`src/rtl/gate_arbiter.sv`:
```
// Round-robin arbiter sharing one W-bit bitwise gate unit among NREQ requesters.
// Define GATE_ARB_STATS_EN to add per-requester saturating grant counters (gnt_cnt).
module gate_arbiter #(
  parameter int NREQ  = 4,
  parameter int W     = 8,
  parameter int CNT_W = 16
) (
  input  logic                  clk,
  input  logic                  rst,
  input  logic [NREQ-1:0]       req,
  input  logic [3*NREQ-1:0]     op,
  input  logic [W*NREQ-1:0]     a_in,
  input  logic [W*NREQ-1:0]     b_in,
  output logic [NREQ-1:0]       gnt,
  output logic [W-1:0]          y,
  output logic [2:0]            y_id,
  output logic                  y_valid,
  input  logic                  y_ready,
`ifdef GATE_ARB_STATS_EN
  output logic [CNT_W*NREQ-1:0] gnt_cnt,
`endif
  output logic                  busy
);

  typedef enum logic [1:0] {
    IDLE,
    EXEC,
    RESP
  } state_t;

  state_t          state;
  logic [2:0]      ptr;
  logic [2:0]      lat_op;
  logic [W-1:0]    lat_a;
  logic [W-1:0]    lat_b;

  int              win_i;
  logic            hit;
  logic [NREQ-1:0] win_oh;
  logic [2:0]      sel_op;
  logic [W-1:0]    sel_a;
  logic [W-1:0]    sel_b;
  logic [2:0]      ptr_nxt;

  function automatic logic [W-1:0] gate_f(
    input logic [2:0]   o,
    input logic [W-1:0] a,
    input logic [W-1:0] b
  );
    logic [W-1:0] r;
    case (o)
      3'd0:    r = a & b;
      3'd1:    r = a | b;
      3'd2:    r = a ^ b;
      3'd3:    r = ~(a & b);
      3'd4:    r = ~(a | b);
      3'd5:    r = ~(a ^ b);
      3'd6:    r = ~a;
      default: r = a;
    endcase
    return r;
  endfunction

  // Scan downward so the lowest offset from ptr wins.
  always_comb begin
    win_i = 0;
    hit   = 1'b0;
    for (int k = NREQ - 1; k >= 0; k--) begin
      int s;
      s = int'(ptr) + k;
      if (s >= NREQ) s = s - NREQ;
      if (req[s]) begin
        win_i = s;
        hit   = 1'b1;
      end
    end
    for (int i = 0; i < NREQ; i++) begin
      win_oh[i] = hit && (i == win_i);
    end
    sel_op  = op[3*win_i +: 3];
    sel_a   = a_in[W*win_i +: W];
    sel_b   = b_in[W*win_i +: W];
    ptr_nxt = (win_i == NREQ - 1) ? 3'd0 : 3'(win_i + 1);
  end

  always_ff @(posedge clk or posedge rst) begin
    if (rst) begin
      state   <= IDLE;
      ptr     <= '0;
      gnt     <= '0;
      y       <= '0;
      y_id    <= '0;
      y_valid <= 1'b0;
      lat_op  <= '0;
      lat_a   <= '0;
      lat_b   <= '0;
    end else begin
      unique case (state)
        IDLE: begin
          if (hit) begin
            lat_op <= sel_op;
            lat_a  <= sel_a;
            lat_b  <= sel_b;
            gnt    <= win_oh;
            y_id   <= 3'(win_i);
            ptr    <= ptr_nxt;
            state  <= EXEC;
          end
        end
        EXEC: begin
          gnt     <= '0;
          y       <= gate_f(lat_op, lat_a, lat_b);
          y_valid <= 1'b1;
          state   <= RESP;
        end
        RESP: begin
          if (y_ready) begin
            y_valid <= 1'b0;
            state   <= IDLE;
          end
        end
        default: state <= IDLE;
      endcase
    end
  end

  assign busy = (state != IDLE);

`ifdef GATE_ARB_STATS_EN
  logic [CNT_W-1:0] cnt_q [NREQ];

  always_ff @(posedge clk or posedge rst) begin
    if (rst) begin
      for (int i = 0; i < NREQ; i++) cnt_q[i] <= '0;
    end else if (state == IDLE) begin
      for (int i = 0; i < NREQ; i++) begin
        if (win_oh[i] && (cnt_q[i] != '1)) begin
          cnt_q[i] <= cnt_q[i] + CNT_W'(1);
        end
      end
    end
  end

  for (genvar g = 0; g < NREQ; g++) begin : g_cnt
    assign gnt_cnt[CNT_W*g +: CNT_W] = cnt_q[g];
  end
`endif

endmodule
```
`config.mk`:
```
export PLATFORM = ihp-sg13g2
export DESIGN_NAME = gate_arbiter
export DESIGN_NICKNAME = d
export VERILOG_FILES = /design/src/rtl/gate_arbiter.sv
export SDC_FILE = /design/constraint.sdc
export NUM_CORES = 1
export LEC_CHECK = 0
export ABC_AREA = 1
export ABC_CLOCK_PERIOD_IN_PS = 1850
export BUFFER_PORTS_ARGS = -buffer_cell sg13g2_buf_2
export CAP_MARGIN = 40
export CORE_AREA = 17 17 139 142
export DETAILED_ROUTE_END_ITERATION = 10
export DIE_AREA = 0 0 156 159
export PLACE_DENSITY = 0.67
export SLEW_MARGIN = 0
export SYNTH_ARGS = -nofsm -noshare
export SYNTH_HDL_FRONTEND = slang
export SYNTH_SLANG_ARGS = --single-unit
```
`constraint.sdc`:
```
create_clock -name clk -period 1.85 [get_ports clk]
set_input_delay 0.37 -clock clk [delete_from_list [all_inputs] [get_ports clk]]
set_output_delay 0.37 -clock clk [all_outputs]
set_load 0.005 [all_outputs]
```
==> out/qor.yml, run 1 <==
global_route:
  grt.overflow.total: 0
  grt_max_degree: 9
  grt.total_usage: 0.0712
  grt_pass1_wl_um: 20600
  grt_pass1_vias: 3429
  antenna_found_initial: 0
worst_setup_path:
  cp.arrival_ns: 1.76
  cpLargestDelayFamily: "simple AND/OR/NAND/NOR gates"
  cp-start-kind: "flip-flop"
  crit_required_ns: 1.96
  critPathKind: "reg -> reg"
  cp_max_fo: 7
  path_common_cell: "nand2_1"
  crit_chain: "buf_1 -> nor2_1 -> nor2_2 -> nand2_1 -> nand2_2 -> nand2b_2 -> nand2_2 -> nand2_2 -> nor2_2 -> buf_1 -> a21oi_1 -> nand2_1 -> nand2_1 -> nand2_1"
  slowest_stage: "dfrbpq_2"
  crit_buf_inv: 2
  critPathCaptureType: "flip-flop"
  cpPeakStageDelay_ns: 0.23
cts:
  ctsLongestPathBuffers: 2
  cts-buffers-inserted: 9
  clk_latency_ns: 0.22
  cts_tree: "done"
  path_clk_slew_ns: 0.04
  cts_root_buf: "buf_4"
  holdBufCountCts: 0
  cts.sinks: 39
  cts_htree_levels: 3
sta:
  finalCritPeriodShare: 0.892
  worstMarginPinSlew_ns: 0.578
  setup_tns_ns: 0
  max_slew_margin: 0.769
  setup_slack_ns: 0.199
  clock_skew_ns: 0.00460
  drv_fanout: 0
  finalMaxSlewViolations: 0
  fin_hold_ws_ns: 0.290
  rsz0062_at_grt: "false"
  setup_violations: 0
  fmax_ghz: 0.606
  final-hold-violation-count: 0
  fin_crit_ns: 1.65
die:
  core_um2: 14700
  dieWidth_um: 156
  die_area_um2: 24800
  row_count: 32
  pin_count: 100
  start_util: 0.397
  tapCellCount: 0
  die_h_um: 159
place:
  portBuffers: 99
  gp_congestion: 0.582
  place_ws_ns: 0.124
  place_area_um2: 6590
  dpl.hpwl_um: 10800
logic_synthesis:
  ys.flop_type: "dfrbpq_1"
  synth_common_cells: "nand2_1, inv_1, a21oi_1"
  synthCells: 468
  yosysSeqAreaShare: 0.328
  synth_area_leader_cell: "dfrbpq_1"
  synth.distinct_cells: 30
  synth.area.top_cells: "dfrbpq_1, nand2_1, nand2_2, a21oi_1, inv_1"
  syn_area_per_cell_um2: 12.5
  syn_area_um2: 5830
  synth_top_area_frac: 0.328
  synth_most_common_cell: "nand2_1"
  synth_fp_nets: 551
  yosysWarnings: 1
  synth-seq-cells: 39
detailed_routing:
  drc: 0
  drtPass1Iterations: 4
  drt-total-wl_um: 12800
  drt-metal2-wl_um: 6740
  wl_per_cell_um: 21.7
  via_per_inst: 5.62
  antenna_left: 0
  num_vias: 3318
  wl_metal3_um: 5590
  dr_wl_metal4_um: 451
  drtIter0Drc: 163
run_status:
  status: "complete, no violations"
finish:
  diodes: 0
  synthToLayoutAreaGrowth_pct: 15.4
  design_area_um2: 6730
  fin_nets: 674
  drive_gt1_frac: 0.325
hold_path:
  hold_class: "reg -> reg"
flow_run:
  maxCapViolations: 0
==> routing by layer <==
metal,track usage,share of wire
Metal4,0.000713,0.035
Metal3,0.114,0.44
Metal5,0,0.0013
Metal2,0.176,0.53
==> flip-flops by register name, summed over array words and instances, names as in the netlist <==
signal and flops:
lat_a 8, gnt 4, lat_op 3, y_id 3, state 2, ptr 2, y_valid 1, y 8
lat_b 8
==> metrics by stage <==
| stage | cells | util |
|---|---|---|
| finish | 590 | 0.458 |
| global placement | 580 | 0.448 |
| detailed placement | 580 | 0.448 |
| CTS | 590 | 0.458 |
| global route | 590 | 0.458 |
| floorplan | 468 | - |
==> cells by family (layout without fill, tap and decap cells) <==
logic type | after synthesis | after routing | share of synthesized area
buf+inv | 75 | 197 | 0.122
simple gates | 260 | 260 | 0.383
xor+xnor | 3 | 3 | 0.00747
compound gates | 91 | 91 | 0.160
flops | 39 | 39 | 0.328
==> worst register-to-register path: stages, from the launching register on <==
cell and delay [ns]:
dfrbpq_2 0.23, buf_1 0.14, nor2_1 0.12, nor2_2 0.07, nand2_1 0.06, nand2_2 0.08
nand2b_2 0.12, nand2_2 0.04, nand2_2 0.12, nor2_2 0.12, buf_1 0.17, a21oi_1 0.11
nand2_1 0.06, nand2_1 0.06, nand2_1 0.04
==> cell usage in the layout, fill, tap and decap left out, types with 13 or more instances in the layout <==
master / n
a22oi_1: 13
inv_1: 53
nand2_2: 42
a21oi_1: 43
o21ai_1: 19
nor2_1: 33
nand2_1: 112
buf_2: 106
nor2b_1: 24
buf_1: 25
nor3_1: 15
dfrbpq_1: 38
a21oi_2: 14
==> area by class of cell <==
type	instances	area [µm²]
multi-input cells	354	3210
clock buffers	9	131
inverters	55	312
flip-flops and latches	39	1910
repair buffers	132	1160
fillers	947	7960
clock inverters	1	5.44
==> final timing paths <==
path	from	endpoint	slack, ns	cells past startpoint
max	ptr[0]	lat_a[0]	0.20	14
min	y[7]	y[7]	0.29	2
max reg2reg	ptr[0]	lat_a[0]	0.20	14
min reg2reg	y[7]	y[7]	0.29	2
max in group asynchronous	rst	lat_op[0]	0.98	4
min in group asynchronous	rst	y_valid	0.49	2
==> what timing repair did <==
action / 4_1_cts / 5_1_grt
resized for setup: 0 / 2
setup buffers: 0 / 0
setup endpoints to repair: 0 / 12
Power of run 1 is left out: the tool's default activity adds up to more than one toggle a clock period on the data nets, which glitch-free logic cannot reach.
==> run 2: changes to the inputs <==
- CORE_AREA: 17 17 139 142 -> 17 17 121 124
- DIE_AREA: 0 0 156 159 -> 0 0 138 141
- PLACE_DENSITY: 0.67 -> 0.87
==> run 2 against run 1 <==
Against the previous run: register-to-register slack worse by 0.02 ns; sequential cell count stayed put; cell count is 0.17% higher; via count is 0.99% lower; die area is 22% lower.
==> out/qor.yml, run 2 (synthesis results as in run 1) <==
global_route:
  grt_pass1_wl_um: 19400  # was 20,600 µm
  grt.overflow.total: 0  # unchanged
  grt_pass1_vias: 3322  # was 3,429
  antenna_found_initial: 0  # unchanged
  grt.total_usage: 0.0856  # was 0.0712
  grt_max_degree: 9  # unchanged
detailed_routing:
  wl_per_cell_um: 20.8  # was 21.7 µm
  drtPass1Iterations: 4  # unchanged
  drt-total-wl_um: 12300  # was 12,800 µm
  via_per_inst: 5.56  # was 5.62
  num_vias: 3285  # was 3,318
  drc: 0  # unchanged
  antenna_left: 0  # unchanged
  drtIter0Drc: 177  # was 163
sta:
  finalMaxSlewViolations: 0  # unchanged
  worstMarginPinSlew_ns: 0.573  # was 0.578 ns
  setup_tns_ns: 0  # unchanged
  max_slew_margin: 0.772  # was 0.769
  setup_violations: 0  # unchanged
  clock_skew_ns: 0.00534  # was 0.00460 ns
  finalCritPeriodShare: 0.905  # was 0.892
  final-hold-violation-count: 0  # unchanged
  rsz0062_at_grt: "false"  # unchanged
  drv_fanout: 0  # unchanged
  fin_crit_ns: 1.67  # was 1.65 ns
  fmax_ghz: 0.597  # was 0.606 GHz
place:
  gp_congestion: 0.567  # was 0.582
  portBuffers: 99  # unchanged
  dpl.hpwl_um: 10400  # was 10,800 µm
hold_path:
  min-delay-start: "y[7]"  # unchanged
  min_to: "y[7]"  # unchanged
  hold_class: "reg -> reg"  # unchanged
  holdPathStages: 2  # unchanged
finish:
  fin_util: 0.639  # was 0.458
  reg_top3: "lat_a x8, lat_b x8, y x8"  # unchanged
  synthToLayoutAreaGrowth_pct: 15.9  # was 15.4%
  fillers: 578  # was 947
  final_cell_mix: "nand2_1, buf_2, inv_1"  # unchanged
  drive_gt1_frac: 0.323  # was 0.325
  diodes: 0  # unchanged
  final_common_cell: "nand2_1"  # unchanged
  fin_nets: 675  # was 674
die:
  die_h_um: 141  # was 159 µm
  die_area_um2: 19500  # was 24,800 µm²
  pin_count: 100  # unchanged
  tapCellCount: 0  # unchanged
  dieWidth_um: 138  # was 156 µm
  start_util: 0.551  # was 0.397
  row_count: 27  # was 32
  core_um2: 10600  # was 14,700 µm²
cts:
  cts_htree_levels: 3  # unchanged
  clk_latency_ns: 0.22  # about the same
  ctsLongestPathBuffers: 2  # unchanged
  cts.sinks: 39  # unchanged
  cts_root_buf: "buf_4"  # unchanged
  cts-buffers-inserted: 9  # unchanged
  cts_tree: "done"  # unchanged
  path_clk_slew_ns: 0.04  # about the same
  holdBufCountCts: 0  # unchanged
worst_setup_path:
  rr_startpoint: "ptr[0]"  # unchanged
  reg2reg_slack_ns: 0.18  # was 0.20 ns
  critPathKind: "reg -> reg"  # unchanged
  crit_chain: "buf_8 -> inv_4 -> nor2_1 -> nor2_2 -> nand2_1 -> nand2_2 -> nand2b_2 -> nand2_2 -> nand2_2 -> nor2_2 -> buf_2 -> buf_8 -> a21oi_2 -> nand2_2 -> nand2_2 -> nand2_2"  # was buf_1 -> nor2_1 -> nor2_2 -> nand2_1 -> nand2_2 -> nand2b_2 -> nand2_2 -> nand2_2 -> nor2_2 -> buf_1 -> a21oi_1 -> nand2_1 -> nand2_1 -> nand2_1
  cp-start-kind: "flip-flop"  # unchanged
  r2r-end: "lat_b[2]"  # was lat_a[0]
  critPathCaptureType: "flip-flop"  # unchanged
  path_common_cell: "nand2_2"  # was nand2_1
  crit_required_ns: 1.95  # was 1.96 ns
  cpPeakStageDelay_ns: 0.24  # was 0.23 ns
  cp.arrival_ns: 1.78  # was 1.76 ns
  ff2ff_path_depth: 16  # was 14
  slowest_stage: "dfrbpq_2"  # unchanged
  cp_max_fo: 8  # was 7
flow_run:
  maxCapViolations: 0  # unchanged
run_status:
  status: "complete, no violations"  # unchanged
## run 2: changes by cell type in the layout (fill, tap and decap cells not counted)
| cell | before | now |
|---|---|---|
| buf_4 | 10 | 9 |
| buf_8 | 0 | 2 |
| buf_2 | 106 | 104 |
| buf_1 | 25 | 27 |
## run 2: area by class of cell
cell class	instances	area [µm²]	area share
sequential	39	1910	0.283
clock inverter	1	5.44	0.000806
multi-input combinational	354	3210	0.475
clock buffer	9	131	0.0193
timing repair buffer	133	1190	0.176
inverter	55	312	0.0462
## run 2: worst max-delay path by stage
stage                     startpoint       end  slack, ns  cells past startpoint
after floorplan               req[0]  lat_b[0]       0.43                     15
after global placement        req[0]  lat_b[7]       0.18                     15
after detailed placement      req[0]  lat_b[7]        0.1                     15
after CTS                     ptr[0]  lat_b[7]       0.11                     16
after global routing          ptr[0]  lat_a[7]       0.03                     16
final                         ptr[0]  lat_b[2]       0.18                     16
## run 2: timing repair
| action | 4_1_cts | 5_1_grt |
|---|---|---|
| setup buffers | 0 | 4 |
| endpoints found under the setup margin | 0 | 16 |
| gates resized for setup | 0 | 2 |
## run 2: metal layers
metal   vias to the layer above  wire length, µm  global-route usage  share of wire
Metal1                     1756                -                   -              -
Metal2                     1458             6630               0.216           0.54
Metal3                       71             5260               0.136           0.43
Metal4                        0              421            0.000977          0.034
Metal5                        -                0                   0              0
## run 2: worst max-delay path, delay by kind of cell, from the launching register on
family / cells / cell delay, ns
flip-flops: 1 / 0.24
AO/OA/AOI/OAI: 1 / 0.07
buffers and inverters: 4 / 0.42
AND/OR/NAND/NOR: 11 / 0.84
## run 2: through the flow
stage,hold WS [ns],instance area (µm²),setup WS [ns],std cells
after floorplan,0.274,5830,0.433,468
after global placement,0.277,6590,0.181,577
after detailed placement,0.280,6590,0.0996,577
after CTS,0.292,6720,0.114,587
after global routing,0.309,6760,0.0310,591
final,0.290,6760,0.176,591
Power of run 2 is left out for the same reason.
==> run 3: changes to the inputs <==
- SETUP_SLACK_MARGIN: unset -> 0.4
==> run 3 against run 2 <==
Against the previous run: die area unchanged; worst setup slack better by 0.13 ns; utilization increased by 3.5 points; global-route usage increased by 0.35 points; clock skew is essentially flat; wire length is 10% higher; critical path depth is 2 higher; cell count is 3.7% higher; clock-buffer cell count is the same; critical path type unchanged; critical endpoint is now lat_op[2].
==> out/qor.yml, run 3 (synthesis results as in run 1) <==
cts:
  clk_latency_ns: 0.23  # was 0.22 ns
  path_clk_slew_ns: 0.04  # about the same
  cts_tree: "done"  # unchanged
  cts_htree_levels: 3  # unchanged
  cts_root_buf: "buf_4"  # unchanged
  ctsLongestPathBuffers: 2  # unchanged
  cts-buffers-inserted: 9  # unchanged
  cts.sinks: 39  # unchanged
finish:
  final_common_cell: "buf_2"  # was nand2_1
  final_cell_mix: "buf_2, nand2_1, nand2_2"  # was nand2_1, buf_2, inv_1
  diodes: 0  # unchanged
  fin_nets: 697  # was 675
  drive_gt1_frac: 0.374  # was 0.323
  design_area_um2: 7130  # was 6760 µm²
  synthToLayoutAreaGrowth_pct: 22.2  # was 15.9%
  fin_cells: 613  # was 591
  reg_top3: "lat_a x8, lat_b x8, y x8"  # unchanged
worst_setup_path:
  cp.arrival_ns: 1.66  # was 1.78 ns
  ff2ff_path_depth: 18  # was 16
  cp-endpoint: "lat_op[2]"  # was lat_b[2]
  cp_max_fo: 8  # unchanged
  rr_startpoint: "ptr[0]"  # unchanged
  critPathKind: "reg -> reg"  # unchanged
  reg2reg_slack_ns: 0.30  # was 0.18 ns
  critPathCaptureType: "flip-flop"  # unchanged
  r2r-end: "lat_op[2]"  # was lat_b[2]
  crit_required_ns: 1.96  # was 1.95 ns
  crit_start: "ptr[0]"  # unchanged
  cp-start-kind: "flip-flop"  # unchanged
global_route:
  grt_pass1_wl_um: 20200  # was 19,400 µm
  grt_max_degree: 9  # unchanged
  grt.total_usage: 0.0891  # was 0.0856
  grt_pass1_vias: 3398  # was 3,322
  grt.overflow.total: 0  # unchanged
  antenna_found_initial: 0  # unchanged
place:
  gp_congestion: 0.567  # unchanged
  place_area_um2: 6590  # unchanged
  dp.cells: 577  # unchanged
  place_ws_ns: 0.0996  # unchanged
  dpl.hpwl_um: 10400  # unchanged
  portBuffers: 99  # unchanged
sta:
  fmax_ghz: 0.646  # was 0.597 GHz
  rsz0062_at_grt: "true"  # was false
  setup_violations: 0  # unchanged
  final-hold-violation-count: 0  # unchanged
  max_slew_margin: 0.771  # was 0.772
  clock_skew_ns: 0.00580  # was 0.00534 ns
  worstMarginPinSlew_ns: 0.575  # was 0.573 ns
  finalCritPeriodShare: 0.837  # was 0.905
  finalMaxSlewViolations: 0  # unchanged
  setup_slack_ns: 0.302  # was 0.176 ns
  setup_tns_ns: 0  # unchanged
  fin_crit_ns: 1.55  # was 1.67 ns
  drv_fanout: 0  # unchanged
die:
  die_area_um2: 19500  # unchanged
  pin_count: 100  # unchanged
  row_count: 27  # unchanged
  start_util: 0.551  # unchanged
  die_h_um: 141  # unchanged
  dieWidth_um: 138  # unchanged
  core_um2: 10600  # unchanged
  tapCellCount: 0  # unchanged
detailed_routing:
  num_vias: 3493  # was 3,285
  dr_wl_metal4_um: 566  # was 421 µm
  wl_metal3_um: 5620  # was 5260 µm
  drtPass1Iterations: 5  # was 4
  drtIter0Drc: 166  # was 177
  via_per_inst: 5.70  # was 5.56
  drt-total-wl_um: 13600  # was 12,300 µm
  drt-metal2-wl_um: 7370  # was 6630 µm
  antenna_left: 0  # unchanged
  drc: 0  # unchanged
  wl_per_cell_um: 22.1  # was 20.8 µm
flow_run:
  maxCapViolations: 0  # unchanged
run_status:
  status: "complete, no violations"  # unchanged
hold_path:
  hold_class: "reg -> reg"  # unchanged
run 3: changes by cell type in the layout (fill, tap and decap cells not counted), moves of 2 or more:
cell,change
buf_4,+5
buf_8,+3
nand2_2,+14
nor2_2,+3
buf_1,+5
nor2_1,-3
buf_2,+8
nand2_1,-14
inv_1,-2
run 3: metrics by stage:
stage / hold WS [ns] / utilization
floorplan: 0.274 / -
global placement: 0.277 / 0.623
detailed placement: 0.280 / 0.623
CTS: 0.292 / 0.656
global route: 0.309 / 0.674
finish: 0.290 / 0.674
run 3: how the worst min path moves through the flow:
stage | start | to | slack (ns) | cells after the start
after global placement | y[2] | y[2] | 0.28 | 2
after detailed placement | y[7] | y[7] | 0.28 | 2
after floorplan | y[4] | y[4] | 0.27 | 2
final | y[7] | y[7] | 0.29 | 2
after global routing | y[1] | y[1] | 0.31 | 2
after CTS | y[7] | y[7] | 0.29 | 2
run 3: timing repair:
item                                    CTS  global route
pin swaps                                10            19
hold buffers                              0             0
resized for setup                        23            26
endpoints found under the setup margin   28            27
setup buffers                            16            10
endpoints found under the hold margin     0             0
run 3: routing by layer:
| layer | part of all wire | vias to the layer above | GRT usage |
|---|---|---|---|
| Metal1 | - | 1804 | - |
| Metal2 | 0.54 | 1574 | 0.230 |
| Metal3 | 0.41 | 115 | 0.138 |
| Metal4 | 0.042 | 0 | 0.000732 |
| Metal5 | 0 | - | 0 |
run 3: worst max-delay path: stages (launching register included):
cell and delay [ns]:
dfrbpq_2 0.21, buf_8 0.09, nand2_1 0.09, inv_1 0.05, nor2_1 0.04, nor2_1 0.09, nor2_2 0.08, inv_1 0.05
nor2_1 0.06, nand2_2 0.05, inv_2 0.04, nor2_2 0.11, inv_4 0.06, a21oi_2 0.08, buf_2 0.11, nor2_1 0.05
a21oi_1 0.09, nand2_1 0.07, nand2_1 0.04
run 3: layout make-up:
type / instances / area (µm²)
timing repair buffer: 155 / 1480
clock buffer: 9 / 131
sequential: 39 / 1910
inverter: 55 / 319
fill: 528 / 3450
clock inverter: 1 / 5.44
multi-input combinational: 354 / 3270
Power of run 3 is left out for the same reason.
